`config.mk`:
```
export PLATFORM = asap7
export DESIGN_NAME = carregador_matrizes
export DESIGN_NICKNAME = d
export VERILOG_FILES = /design/src/rtl/carregador_matrizes.sv
export SDC_FILE = /design/constraint.sdc
export NUM_CORES = 1
export LEC_CHECK = 0
export ABC_CLOCK_PERIOD_IN_PS = 330
export BUFFER_PORTS_ARGS = -buffer_cell BUFx2_ASAP7_75t_R
export CAP_MARGIN = 5
export CORE_MARGIN = 1
export CORE_UTILIZATION = 50
export CORNER = BC
export DETAILED_ROUTE_END_ITERATION = 7
export GPL_ROUTABILITY_DRIVEN = 0
export PLACE_DENSITY = 0.77
export SLEW_MARGIN = 20
export SYNTH_ARGS = -nofsm -noshare
export SYNTH_HDL_FRONTEND = slang
export SYNTH_SLANG_ARGS = --single-unit
```
`constraint.sdc`:
```
# times in ps, capacitances in fF
create_clock -name clk -period 330 [get_ports clk]
set_clock_uncertainty 20 [all_clocks]
set_input_delay 82.5 -clock clk [delete_from_list [all_inputs] [get_ports clk]]
set_output_delay 82.5 -clock clk [all_outputs]
set_load 10 [all_outputs]
```
`src/rtl/carregador_matrizes.sv`:
```
// rtl/carregador_matrizes.sv - serial byte loader assembling packed A/B matrices for the multiplier
// Optional A-reuse command (cfg_keep_a) enabled by defining CARREGADOR_REUSE_A_EN.
module carregador_matrizes #(
    parameter int DATA_W = 8,
    parameter int MAX_N  = 5
) (
    input  logic                              clk,
    input  logic                              rst,
    input  logic                              cfg_valid,
    output logic                              cfg_ready,
    input  logic [1:0]                        cfg_size,
`ifdef CARREGADOR_REUSE_A_EN
    input  logic                              cfg_keep_a,
`endif
    input  logic                              in_valid,
    output logic                              in_ready,
    input  logic [DATA_W-1:0]                 in_data,
    output logic                              out_valid,
    input  logic                              out_ready,
    output logic [MAX_N*MAX_N*DATA_W-1:0]     A,
    output logic [MAX_N*MAX_N*DATA_W-1:0]     B,
    output logic [1:0]                        matrix_size,
    output logic                              busy
);

    localparam int BUS_W = MAX_N * MAX_N * DATA_W;

    typedef enum logic [1:0] {
        S_IDLE,
        S_LOAD_A,
        S_LOAD_B,
        S_PRESENT
    } state_t;

    state_t             r_state;
    state_t             w_next;
    logic [BUS_W-1:0]   r_a;
    logic [BUS_W-1:0]   r_b;
    logic [1:0]         r_size;
    logic [4:0]         r_cnt;
    logic [4:0]         w_last_idx;
    logic [7:0]         w_base;
    logic               w_cfg_accept;
    logic               w_accept;
    logic               w_last;
    logic               w_keep;

    // Index of the final element (n*n-1) for the latched size.
    always_comb begin
        w_last_idx = 5'd3;
        case (r_size)
            2'b00:   w_last_idx = 5'd3;
            2'b01:   w_last_idx = 5'd8;
            2'b10:   w_last_idx = 5'd15;
            default: w_last_idx = 5'd24;
        endcase
    end

    assign w_cfg_accept = cfg_valid && (r_state == S_IDLE);
    assign w_accept     = in_valid && in_ready;
    assign w_last       = (r_cnt == w_last_idx);
    assign w_base       = 8'(r_cnt) * 8'(DATA_W);

`ifdef CARREGADOR_REUSE_A_EN
    // A is only reusable when the new command keeps the same dimension.
    assign w_keep = cfg_keep_a && (cfg_size == r_size);
`else
    assign w_keep = 1'b0;
`endif

    always_ff @(posedge clk) begin
        if (rst) begin
            r_state <= S_IDLE;
        end else begin
            r_state <= w_next;
        end
    end

    always_comb begin
        w_next = r_state;
        case (r_state)
            S_IDLE: begin
                if (cfg_valid) begin
                    w_next = w_keep ? S_LOAD_B : S_LOAD_A;
                end
            end
            S_LOAD_A: begin
                if (in_valid && w_last) begin
                    w_next = S_LOAD_B;
                end
            end
            S_LOAD_B: begin
                if (in_valid && w_last) begin
                    w_next = S_PRESENT;
                end
            end
            default: begin
                if (out_ready) begin
                    w_next = S_IDLE;
                end
            end
        endcase
    end

    always_ff @(posedge clk) begin
        if (rst) begin
            r_a    <= '0;
            r_b    <= '0;
            r_size <= 2'b00;
            r_cnt  <= 5'd0;
        end else if (w_cfg_accept) begin
            r_size <= cfg_size;
            r_b    <= '0;
            r_cnt  <= 5'd0;
            if (!w_keep) begin
                r_a <= '0;
            end
        end else if (w_accept) begin
            if (r_state == S_LOAD_A) begin
                r_a[w_base +: DATA_W] <= in_data;
            end else begin
                r_b[w_base +: DATA_W] <= in_data;
            end
            r_cnt <= w_last ? 5'd0 : r_cnt + 5'd1;
        end
    end

    assign cfg_ready   = (r_state == S_IDLE);
    assign in_ready    = (r_state == S_LOAD_A) || (r_state == S_LOAD_B);
    assign out_valid   = (r_state == S_PRESENT);
    assign busy        = (r_state != S_IDLE);
    assign A           = r_a;
    assign B           = r_b;
    assign matrix_size = r_size;

endmodule

```
==> results.sh, run 1 <==
export IMPL_status="finished, final reports clean"
export IMPL_fin_util=0.574
export IMPL_drive_above_1_share=0.374
export IMPL_fmax_mhz=3160
export IMPL_async_flop_share=0
export IMPL_avgRoutedWirePerCell_um=2.69
export IMPL_wl_m2_mm=2.53
export IMPL_yosys_area_top_type="DFFHQNx1"
export IMPL_drt_iter0_drc=502
export IMPL_start_kind="register"
export IMPL_synth_seq_cells=409
export IMPL_reg2reg_from="r_state[0]"
export IMPL_synth_warnings=1
export IMPL_cts_max_level=1
export IMPL_cp_end_kind="output port"
export IMPL_cts_buffer_depth=3
export IMPL_dpl_worst_slack_ps=16.5
export IMPL_core_area_um2=507
export IMPL_layout_common_cells="BUFx2 (420), INVx1 (415), DFFHQNx1 (409), OA211x2 (222), NAND2x1 (196)"
export IMPL_postCtsResizedCells=0
export IMPL_arrival_ps=214
export IMPL_critPathRequiredTime_ps=228
export IMPL_final_area_um2=291
export IMPL_num_antenna_cells=0
export IMPL_worstMarginPinSlew_ps=114
export IMPL_cts_setup_buffers=0
export IMPL_grt_max_degree=89
export IMPL_top_level_ports=421
export IMPL_total_power_mw=3.38
export IMPL_rr_worst_depth=5
export IMPL_hold_start="out_ready"
export IMPL_min_path_type="in -> reg"
export IMPL_slew_violations=0
export IMPL_yosys_top_cells_area="DFFHQNx1 (46%), OA211x2 (10%), INVx1 (7.0%), NAND2x1 (6.7%), OAI21x1 (5.0%)"
export IMPL_finalWorstSetupSlack_ps=13.9
export IMPL_die_h_um=24.7
export IMPL_grt_usage=0.128
export IMPL_r2r_end="A[103]"
export IMPL_area_growth_pct=13.1
export IMPL_hold_violations=0
export IMPL_syn_nets=2077
export IMPL_fin_nets=2385
export IMPL_viasPerCell=7.63
export IMPL_die_area_um2=610
export IMPL_critPathKind="reg -> out"
export IMPL_grt_setup_unrepaired="false"
export IMPL_cts_sinks=409
export IMPL_rows=83
export IMPL_syn_area_um2=258
export IMPL_worst_ir_drop_vdd_v=0.00566
export IMPL_hpwl_mm=4.86
export IMPL_clk_pin_slew_ps=15
export IMPL_timing_reg2reg_setup_slack_ps=40
export IMPL_grt_pass1_wl_mm=10.0
export IMPL_synth_top_area_frac=0.463
export IMPL_num_vias=19500
export IMPL_first_pass_iters=4
export IMPL_io_buffers=420
export IMPL_insertion_delay_ps=69
export IMPL_cap_violations=0
export IMPL_dr_wl_m3_mm=3.15
export IMPL_worstHoldEndpoint="r_state[0]"
export IMPL_placed_cell_area_um2=283
export IMPL_p_per_area_nw_per_um2=11600
export IMPL_final_common_cell="BUFx2"
export IMPL_routed_wl_mm=6.85
export IMPL_synth_main_ff_cell="DFFHQNx1"
export IMPL_cts_tree="built"
export IMPL_path_max_fanout=7
export IMPL_final_antenna_net_count=0
export IMPL_drcViolationCount=0
export IMPL_max_slew_margin=0.644
export IMPL_period_needed_ps=316
export IMPL_hold_buffers=0
export IMPL_final_setup_tns_ps=0
export IMPL_p_leak_nw=196
export IMPL_fp_dieW_um=24.7
export IMPL_ys_seq_area_frac=0.463
export IMPL_numCtsBuffers=21
export IMPL_synthCells=2062
export IMPL_overflow=0
export IMPL_finalSetupViolCount=0
export IMPL_synth_avg_cell_area_um2=0.125
export IMPL_fin_crit_sh=0.958
export IMPL_cts_root_buffer="BUFx8"
export IMPL_yosysUniqueCellTypes=33
export IMPL_hold_depth=4
export IMPL_initial_core_util=0.508
export IMPL_first_global_vias=17400
export IMPL_highest_layer="M5"
export IMPL_route_m4_wl_um=900
-- final cells by class --
class                   instances  area (um^2)
clock inverters                 7        0.627
repair buffers                463         35.1
clock buffers                  30         7.90
fillers                      2522          216
multi-input cells            1056          105
well taps                     166         4.84
inverters                     419         18.4
flip-flops and latches        409          119
-- worst max-delay path by stage --
stage	start	endpoint	slack (ps)
floorplan	in_valid	B[158]	57
global placement	in_valid	B[158]	16
detailed placement	in_valid	B[153]	17
CTS	r_state[0]	in_ready	11
global route	r_state[0]	in_ready	9
finish	r_state[0]	in_ready	14
-- metal layers --
layer  vias up  global-route usage
M7           -                   0
M6           0                   0
M5           0              0.0320
M4         284              0.0405
M3        1506               0.250
M2       10500               0.307
M1        7227                   -
-- report_power, final --
| part | internal [mW] | leakage, nW | switching (mW) |
|---|---|---|---|
| sequential | 1.87 | 67.5 | 0.00439 |
| clock | 0.680 | 8.24 | 0.670 |
| combinational | 0.0345 | 120 | 0.117 |
| total | 2.58 | 196 | 0.791 |
-- worst max-delay path, cell delays in order, from the launching register on --
cell and delay [ps]:
DFFHQNx1 67, XOR2x2 43, BUFx2 29
-- cell families (layout without fill, tap and decap cells) --
group | count (synthesis) | after routing | synth area share
buf+inv | 597 | 919 | 0.129
simple gates | 586 | 586 | 0.206
compound gates | 462 | 462 | 0.197
flops | 409 | 409 | 0.463
xor+xnor | 8 | 8 | 0.00498
-- registers in the layout (all words and copies together), names as in the netlist --
signal and flops:
matrix_size 2, A 200, r_state 2, r_cnt 5, B 200
-- synth_stat cells (3+ instances only) --
library cell,count
OAI21x1,111
BUFx3,40
BUFx2,123
AND3x1,25
AND4x1,48
XNOR2x2,7
OA211x2,222
OR2x2,6
DFFHQNx1,409
INVx1,415
BUFx6f,10
NOR2x1,37
NAND2x2,5
AND4x2,4
NAND2x1,196
AO21x1,87
OR3x1,142
AND2x2,100
OR4x1,7
BUFx4f,3
OR5x1,11
OA21x2,39
-- stage by stage --
stage	cells	hold WS, ps
after floorplan	2062	21.8
after CTS	2550	6.02
after global routing	2550	8.31
after detailed placement	2513	22.7
after global placement	2513	22.7
final	2550	10.5
(Power assumes the default switching activity.)
==> run 2: changes to the inputs <==
HOLD_SLACK_MARGIN = 12.0   (was unset)
==> run 2 against run 1 <==
Net effect: clock power is essentially flat; register-to-register slack gained 6 ps; non-clock buffer count is 4 higher; combinational power hardly changed; first-iteration DRC count increased by 5.6%; sequential power about the same; final cell count is 0.16% higher; critical endpoint unchanged; highest routed layer unchanged.
==> results.sh, run 2 (synthesis gave the netlist of run 1 again) <==
export IMPL_status="finished, final reports clean"
export IMPL_num_antenna_cells=0
export IMPL_cts_tree="built"
export IMPL_cts_root_buffer="BUFx8"
export IMPL_arrival_ps=213
export IMPL_first_pass_iters=4
export IMPL_grt_setup_unrepaired="false"
export IMPL_top_level_ports=421
export IMPL_cts_sinks=409
export IMPL_fin_crit_sh=0.956
export IMPL_cts_buffer_depth=3
export IMPL_critPathLaunch="r_state[0]"
export IMPL_num_vias=19500
export IMPL_path_max_fanout=7
export IMPL_grt_pass1_wl_mm=10.0
export IMPL_final_setup_tns_ps=0
export IMPL_fin_nets=2389
export IMPL_multi_input_area_um2=105
export IMPL_p_sw_uw=793
export IMPL_die_area_um2=610
export IMPL_placed_cell_area_um2=283
export IMPL_dpl_worst_slack_ps=16.5
export IMPL_p_clk_frac=0.400
export IMPL_seqCellArea_um2=119
export IMPL_drive_above_1_share=0.375
export IMPL_fmax_mhz=3170
export IMPL_final_common_cell="BUFx2"
export IMPL_start_kind="register"
export IMPL_max_slew_margin=0.644
export IMPL_cts_setup_buffers=0
export IMPL_drcViolationCount=0
export IMPL_overflow=0
export IMPL_hpwl_mm=4.86
export IMPL_fillerInstances=2521
export IMPL_area_growth_pct=13.2
export IMPL_grt_max_degree=89
export IMPL_critPathKind="reg -> out"
export IMPL_p_per_area_nw_per_um2=11600
export IMPL_min_path_type="in -> reg"
export IMPL_layout_common_cells="BUFx2 (424), INVx1 (415), DFFHQNx1 (409), OA211x2 (222), NAND2x1 (196)"
export IMPL_insertion_delay_ps=69
export IMPL_core_area_um2=507
export IMPL_final_antenna_net_count=0
export IMPL_hold_violations=0
export IMPL_cts_max_level=1
export IMPL_finalWorstSetupSlack_ps=14.4
export IMPL_final_area_um2=292
export IMPL_p_leak_nw=196
export IMPL_worstMarginPinSlew_ps=114
export IMPL_die_h_um=24.7
export IMPL_numCtsBuffers=21
export IMPL_power_frac_seq=0.555
export IMPL_routed_wl_mm=6.87
export IMPL_critPathRequiredTime_ps=228
export IMPL_period_needed_ps=316
export IMPL_grt_usage=0.129
export IMPL_hold_start="rst"
export IMPL_finalSetupViolCount=0
export IMPL_initial_core_util=0.508
export IMPL_first_global_vias=17400
export IMPL_drt_iter0_drc=530
export IMPL_p_int_mw=2.58
export IMPL_pwr_share_comb=0.045
export IMPL_slew_violations=0
export IMPL_rows=83
export IMPL_cp_end_kind="output port"
export IMPL_swShare=0.235
export IMPL_reg2reg_from="r_state[0]"
export IMPL_holdWs_ps=19.4
export IMPL_clk_pin_slew_ps=15
export IMPL_viasPerCell=7.65
export IMPL_worst_ir_drop_vdd_v=0.00566
export IMPL_cap_violations=0
export IMPL_io_buffers=420
export IMPL_avgRoutedWirePerCell_um=2.69
export IMPL_fp_dieW_um=24.7
[run 2: changes by cell type in the layout (fill, tap and decap cells not counted)]
cell	before	now
BUFx2	420	424
[run 2: power groups by stage]
stage	registers, mW	clock network (mW)	logic, mW
floorplan	1.94	0	0.127
global placement	1.94	0	0.150
detailed placement	1.94	0	0.151
CTS	1.88	1.35	0.153
global route	1.87	1.40	0.159
finish	1.87	1.35	0.153
[run 2: stage by stage]
step / std cells / power [mW] / utilization
after floorplan: 2062 / 2.06 / -
after global placement: 2513 / 2.09 / 0.558
after detailed placement: 2513 / 2.09 / 0.558
after CTS: 2554 / 3.38 / 0.575
after global routing: 2554 / 3.43 / 0.575
final: 2554 / 3.38 / 0.575
[run 2: layout make-up]
| type | count | share of cell area |
|---|---|---|
| Sequential cell | 409 | 0.409 |
| Multi-Input combinational cell | 1056 | 0.360 |
| Timing Repair Buffer | 467 | 0.121 |
| Inverter | 419 | 0.0633 |
| Clock buffer | 30 | 0.0271 |
| Tap cell | 166 | 0.0166 |
| Clock inverter | 7 | 0.00215 |
[run 2: layer usage]
layer	up-vias	global-route usage	wire [um]
M5	0	0.0320	272
M4	300	0.0401	927
M1	7235	-	-
M6	0	0	0
M7	-	0	0
M3	1556	0.251	3160
M2	10500	0.307	2510
[run 2: critical path, stage by stage (launching register included)]
cell,delay (ps)
DFFHQNx1,67
XOR2x2,43
BUFx2,28
[run 2: worst paths after layout]
kind                            cells past startpoint  slack, ps          to
worst min register to register                      2         23       B[46]
worst min-delay path                                3         19  r_state[1]
worst max register to register                      5         46      B[153]
worst max-delay path                                2         14    in_ready
[run 2: repair_timing]
item | CTS | global route
hold buffers | 4 | 0
resized for setup | 0 | 0
endpoints found under the hold margin | 3 | 0
==> run 3: changes to the inputs <==
ABC_AREA = 1   (was unset)
==> run 3 against run 2 <==
Net effect: critical path depth up 5; largest cell class is now multi-input combinational cells; sequential cell count unchanged; count of clock-buffer cells in the layout is 3 higher; first-iteration DRC count decreased by 37%; hold slack worse by 2.9 ps; sequential share of layout area decreased by 2.5 points; via count fell by 0.77%; global-route usage down 0.28 points; register-to-register slack got worse by 33 ps; clock power rose by 9.6%; routed wire length up 0.19%; final cell count increased by 7.4%.
==> results.sh, run 3 <==
export IMPL_io_buffers=420
export IMPL_multi_input_area_um2=121
export IMPL_first_global_vias=17800
export IMPL_drcViolationCount=0
export IMPL_period_needed_ps=317
export IMPL_synth_comb_area_leader="compound AO/OA/AOI/OAI gates"
export IMPL_worstMarginPinSlew_ps=122
export IMPL_first_pass_iters=4
export IMPL_top_level_ports=421
export IMPL_cts_root_buffer="BUFx8"
export IMPL_path_max_fanout=14
export IMPL_yosys_area_top_type="DFFHQNx1"
export IMPL_final_antenna_net_count=0
export IMPL_cts_buffer_depth=3
export IMPL_final_common_cell="INVx1"
export IMPL_grt_use_m2=0.297
export IMPL_die_h_um=25.2
export IMPL_drive_above_1_share=0.312
export IMPL_async_flop_share=0
export IMPL_synth_top_area_frac=0.441
export IMPL_reg2reg_from="r_cnt[2]"
export IMPL_overflow=0
export IMPL_area_growth_pct=15.0
export IMPL_cts_tree="built"
export IMPL_fin_crit_sh=0.961
export IMPL_grt_pass1_wl_mm=10.2
export IMPL_fin_util=0.583
export IMPL_worst_ir_drop_vdd_v=0.00462
export IMPL_grt_setup_unrepaired="false"
export IMPL_cap_violations=0
export IMPL_m3_usage=0.255
export IMPL_netlist_top_cells_count="INVx1 (442), DFFHQNx1 (409), NAND2x1 (245), NOR2x1 (233), AOI21x1 (199)"
export IMPL_busiest_layer="M2"
export IMPL_initial_core_util=0.507
export IMPL_hpwl_mm=5.09
export IMPL_max_slew_margin=0.619
export IMPL_fillerInstances=2766
export IMPL_rr_worst_depth=7
export IMPL_place_inst=2701
export IMPL_postCtsResizedCells=0
export IMPL_critPathKind="reg -> reg"
export IMPL_arrival_ps=356
export IMPL_insertion_delay_ps=71
export IMPL_synth_main_ff_cell="DFFHQNx1"
export IMPL_start_kind="register"
export IMPL_avgRoutedWirePerCell_um=2.51
export IMPL_cts_max_level=1
export IMPL_die_area_um2=637
export IMPL_synth_most_common_cell="INVx1"
export IMPL_p_per_area_nw_per_um2=11600
export IMPL_critPathLaunch="r_cnt[2]"
export IMPL_syn_area_um2=270
export IMPL_synth_simple_area_share=0.201
export IMPL_synth_compound_area_frac=0.243
export IMPL_core_area_um2=533
export IMPL_dpl_worst_slack_ps=22.0
export IMPL_routed_wl_mm=6.88
export IMPL_hold_depth=1
export IMPL_fp_dieW_um=25.2
export IMPL_drt_iter0_drc=335
export IMPL_synthAdderAreaFrac=0
export IMPL_fin_nets=2573
export IMPL_hold_violations=0
export IMPL_finalWorstSetupSlack_ps=12.7
export IMPL_finalSetupViolCount=0
export IMPL_grt_max_degree=66
export IMPL_hold_start="B[29]"
export IMPL_synth_xor_xnor_area_share=0.00356
export IMPL_ys_seq_area_frac=0.441
export IMPL_synth_warnings=1
export IMPL_num_antenna_cells=0
export IMPL_numCtsBuffers=22
export IMPL_clk_pin_slew_ps=16
export IMPL_final_setup_tns_ps=0
export IMPL_yosysUniqueCellTypes=31
export IMPL_slew_violations=0
export IMPL_synthCells=2190
export IMPL_synth_avg_cell_area_um2=0.123
export IMPL_num_vias=19400
export IMPL_cp_end_kind="register"
export IMPL_m4_usage=0.0366
export IMPL_grt_usage=0.126
export IMPL_syn_nets=2205
export IMPL_critPathRequiredTime_ps=369
export IMPL_yosys_top_cells_area="DFFHQNx1 (44%), AOI21x1 (8.6%), NAND2x1 (7.9%), NOR2x1 (7.5%), OA21x2 (7.5%)"
export IMPL_p_leak_nw=200
export IMPL_rows=85
export IMPL_min_path_type="reg -> reg"
export IMPL_cts_sinks=409
export IMPL_status="finished, final reports clean"
export IMPL_total_power_mw=3.60
export IMPL_synth_seq_cells=409
export IMPL_layout_common_cells="INVx1 (442), BUFx2 (424), DFFHQNx1 (409), NAND2x1 (245), NOR2x1 (232)"
export IMPL_viasPerCell=7.07
export IMPL_seqCellArea_um2=119
export IMPL_fmax_mhz=3150
export IMPL_layout_cells_non_filler=2743
run 3: changes by cell type after synthesis, sizes merged, moves of 35 or more:
cell   previous run  this run
NOR2             37       238
INV             419       454
OR3             144         7
AND4             52         0
AOI21             2       199
OA21             39       198
OA211           222        25
OAI21           111        62
NAND2           201       250
BUF             178       119
AND2            101        49
run 3: cell families (layout without fill, tap and decap cells):
logic type / after synthesis / after routing
AO/OA/AOI/OAI: 597 / 597
buffers and inverters: 573 / 956
XOR/XNOR: 6 / 6
AND/OR/NAND/NOR: 605 / 605
flip-flops: 409 / 409
run 3: layout make-up:
cell class,count,area share
timing repair buffer,463,0.113
sequential,409,0.384
tap,170,0.0160
multi-input combinational,1208,0.390
clock inverter,6,0.00267
inverter,454,0.0649
clock buffer,33,0.0295
run 3: metal layers:
metal / vias up / wire length (um)
M4: 259 / 786
M7: - / 0
M3: 1267 / 3290
M5: 0 / 228
M1: 7496 / -
M2: 10400 / 2580
M6: 0 / 0
run 3: final timing paths:
kind / endpoint / slack, ps
setup / recovery: A[61] / 13
hold / removal: B[29] / 16
setup reg to reg: A[61] / 13
hold reg to reg: B[29] / 16
run 3: stage by stage:
step / hold WS (ps) / area [um^2]
floorplan: 15.1 / 270
global placement: 16.2 / 301
detailed placement: 16.6 / 301
CTS: 13.7 / 311
global route: 12.2 / 311
finish: 16.4 / 311
run 3: repair_timing:
| item | 4_1_cts | 5_1_grt |
|---|---|---|
| setup buffers | 0 | 0 |
| hold buffers | 3 | 0 |
| hold endpoints to repair | 3 | 0 |
run 3: where the power goes:
part	internal, mW	switching [mW]	total, mW
combinational	0.0584	0.176	0.234
sequential	1.87	0.00626	1.88
clock	0.799	0.686	1.48
run 3: worst max-delay path, cell delays in order (launching register included):
cell and delay [ps]:
DFFHQNx1 70, INVx1 46, AND2x2 30, NAND2x1 17, NOR2x1 24, NAND2x1 61, NOR2x1 19, AOI211x1 14
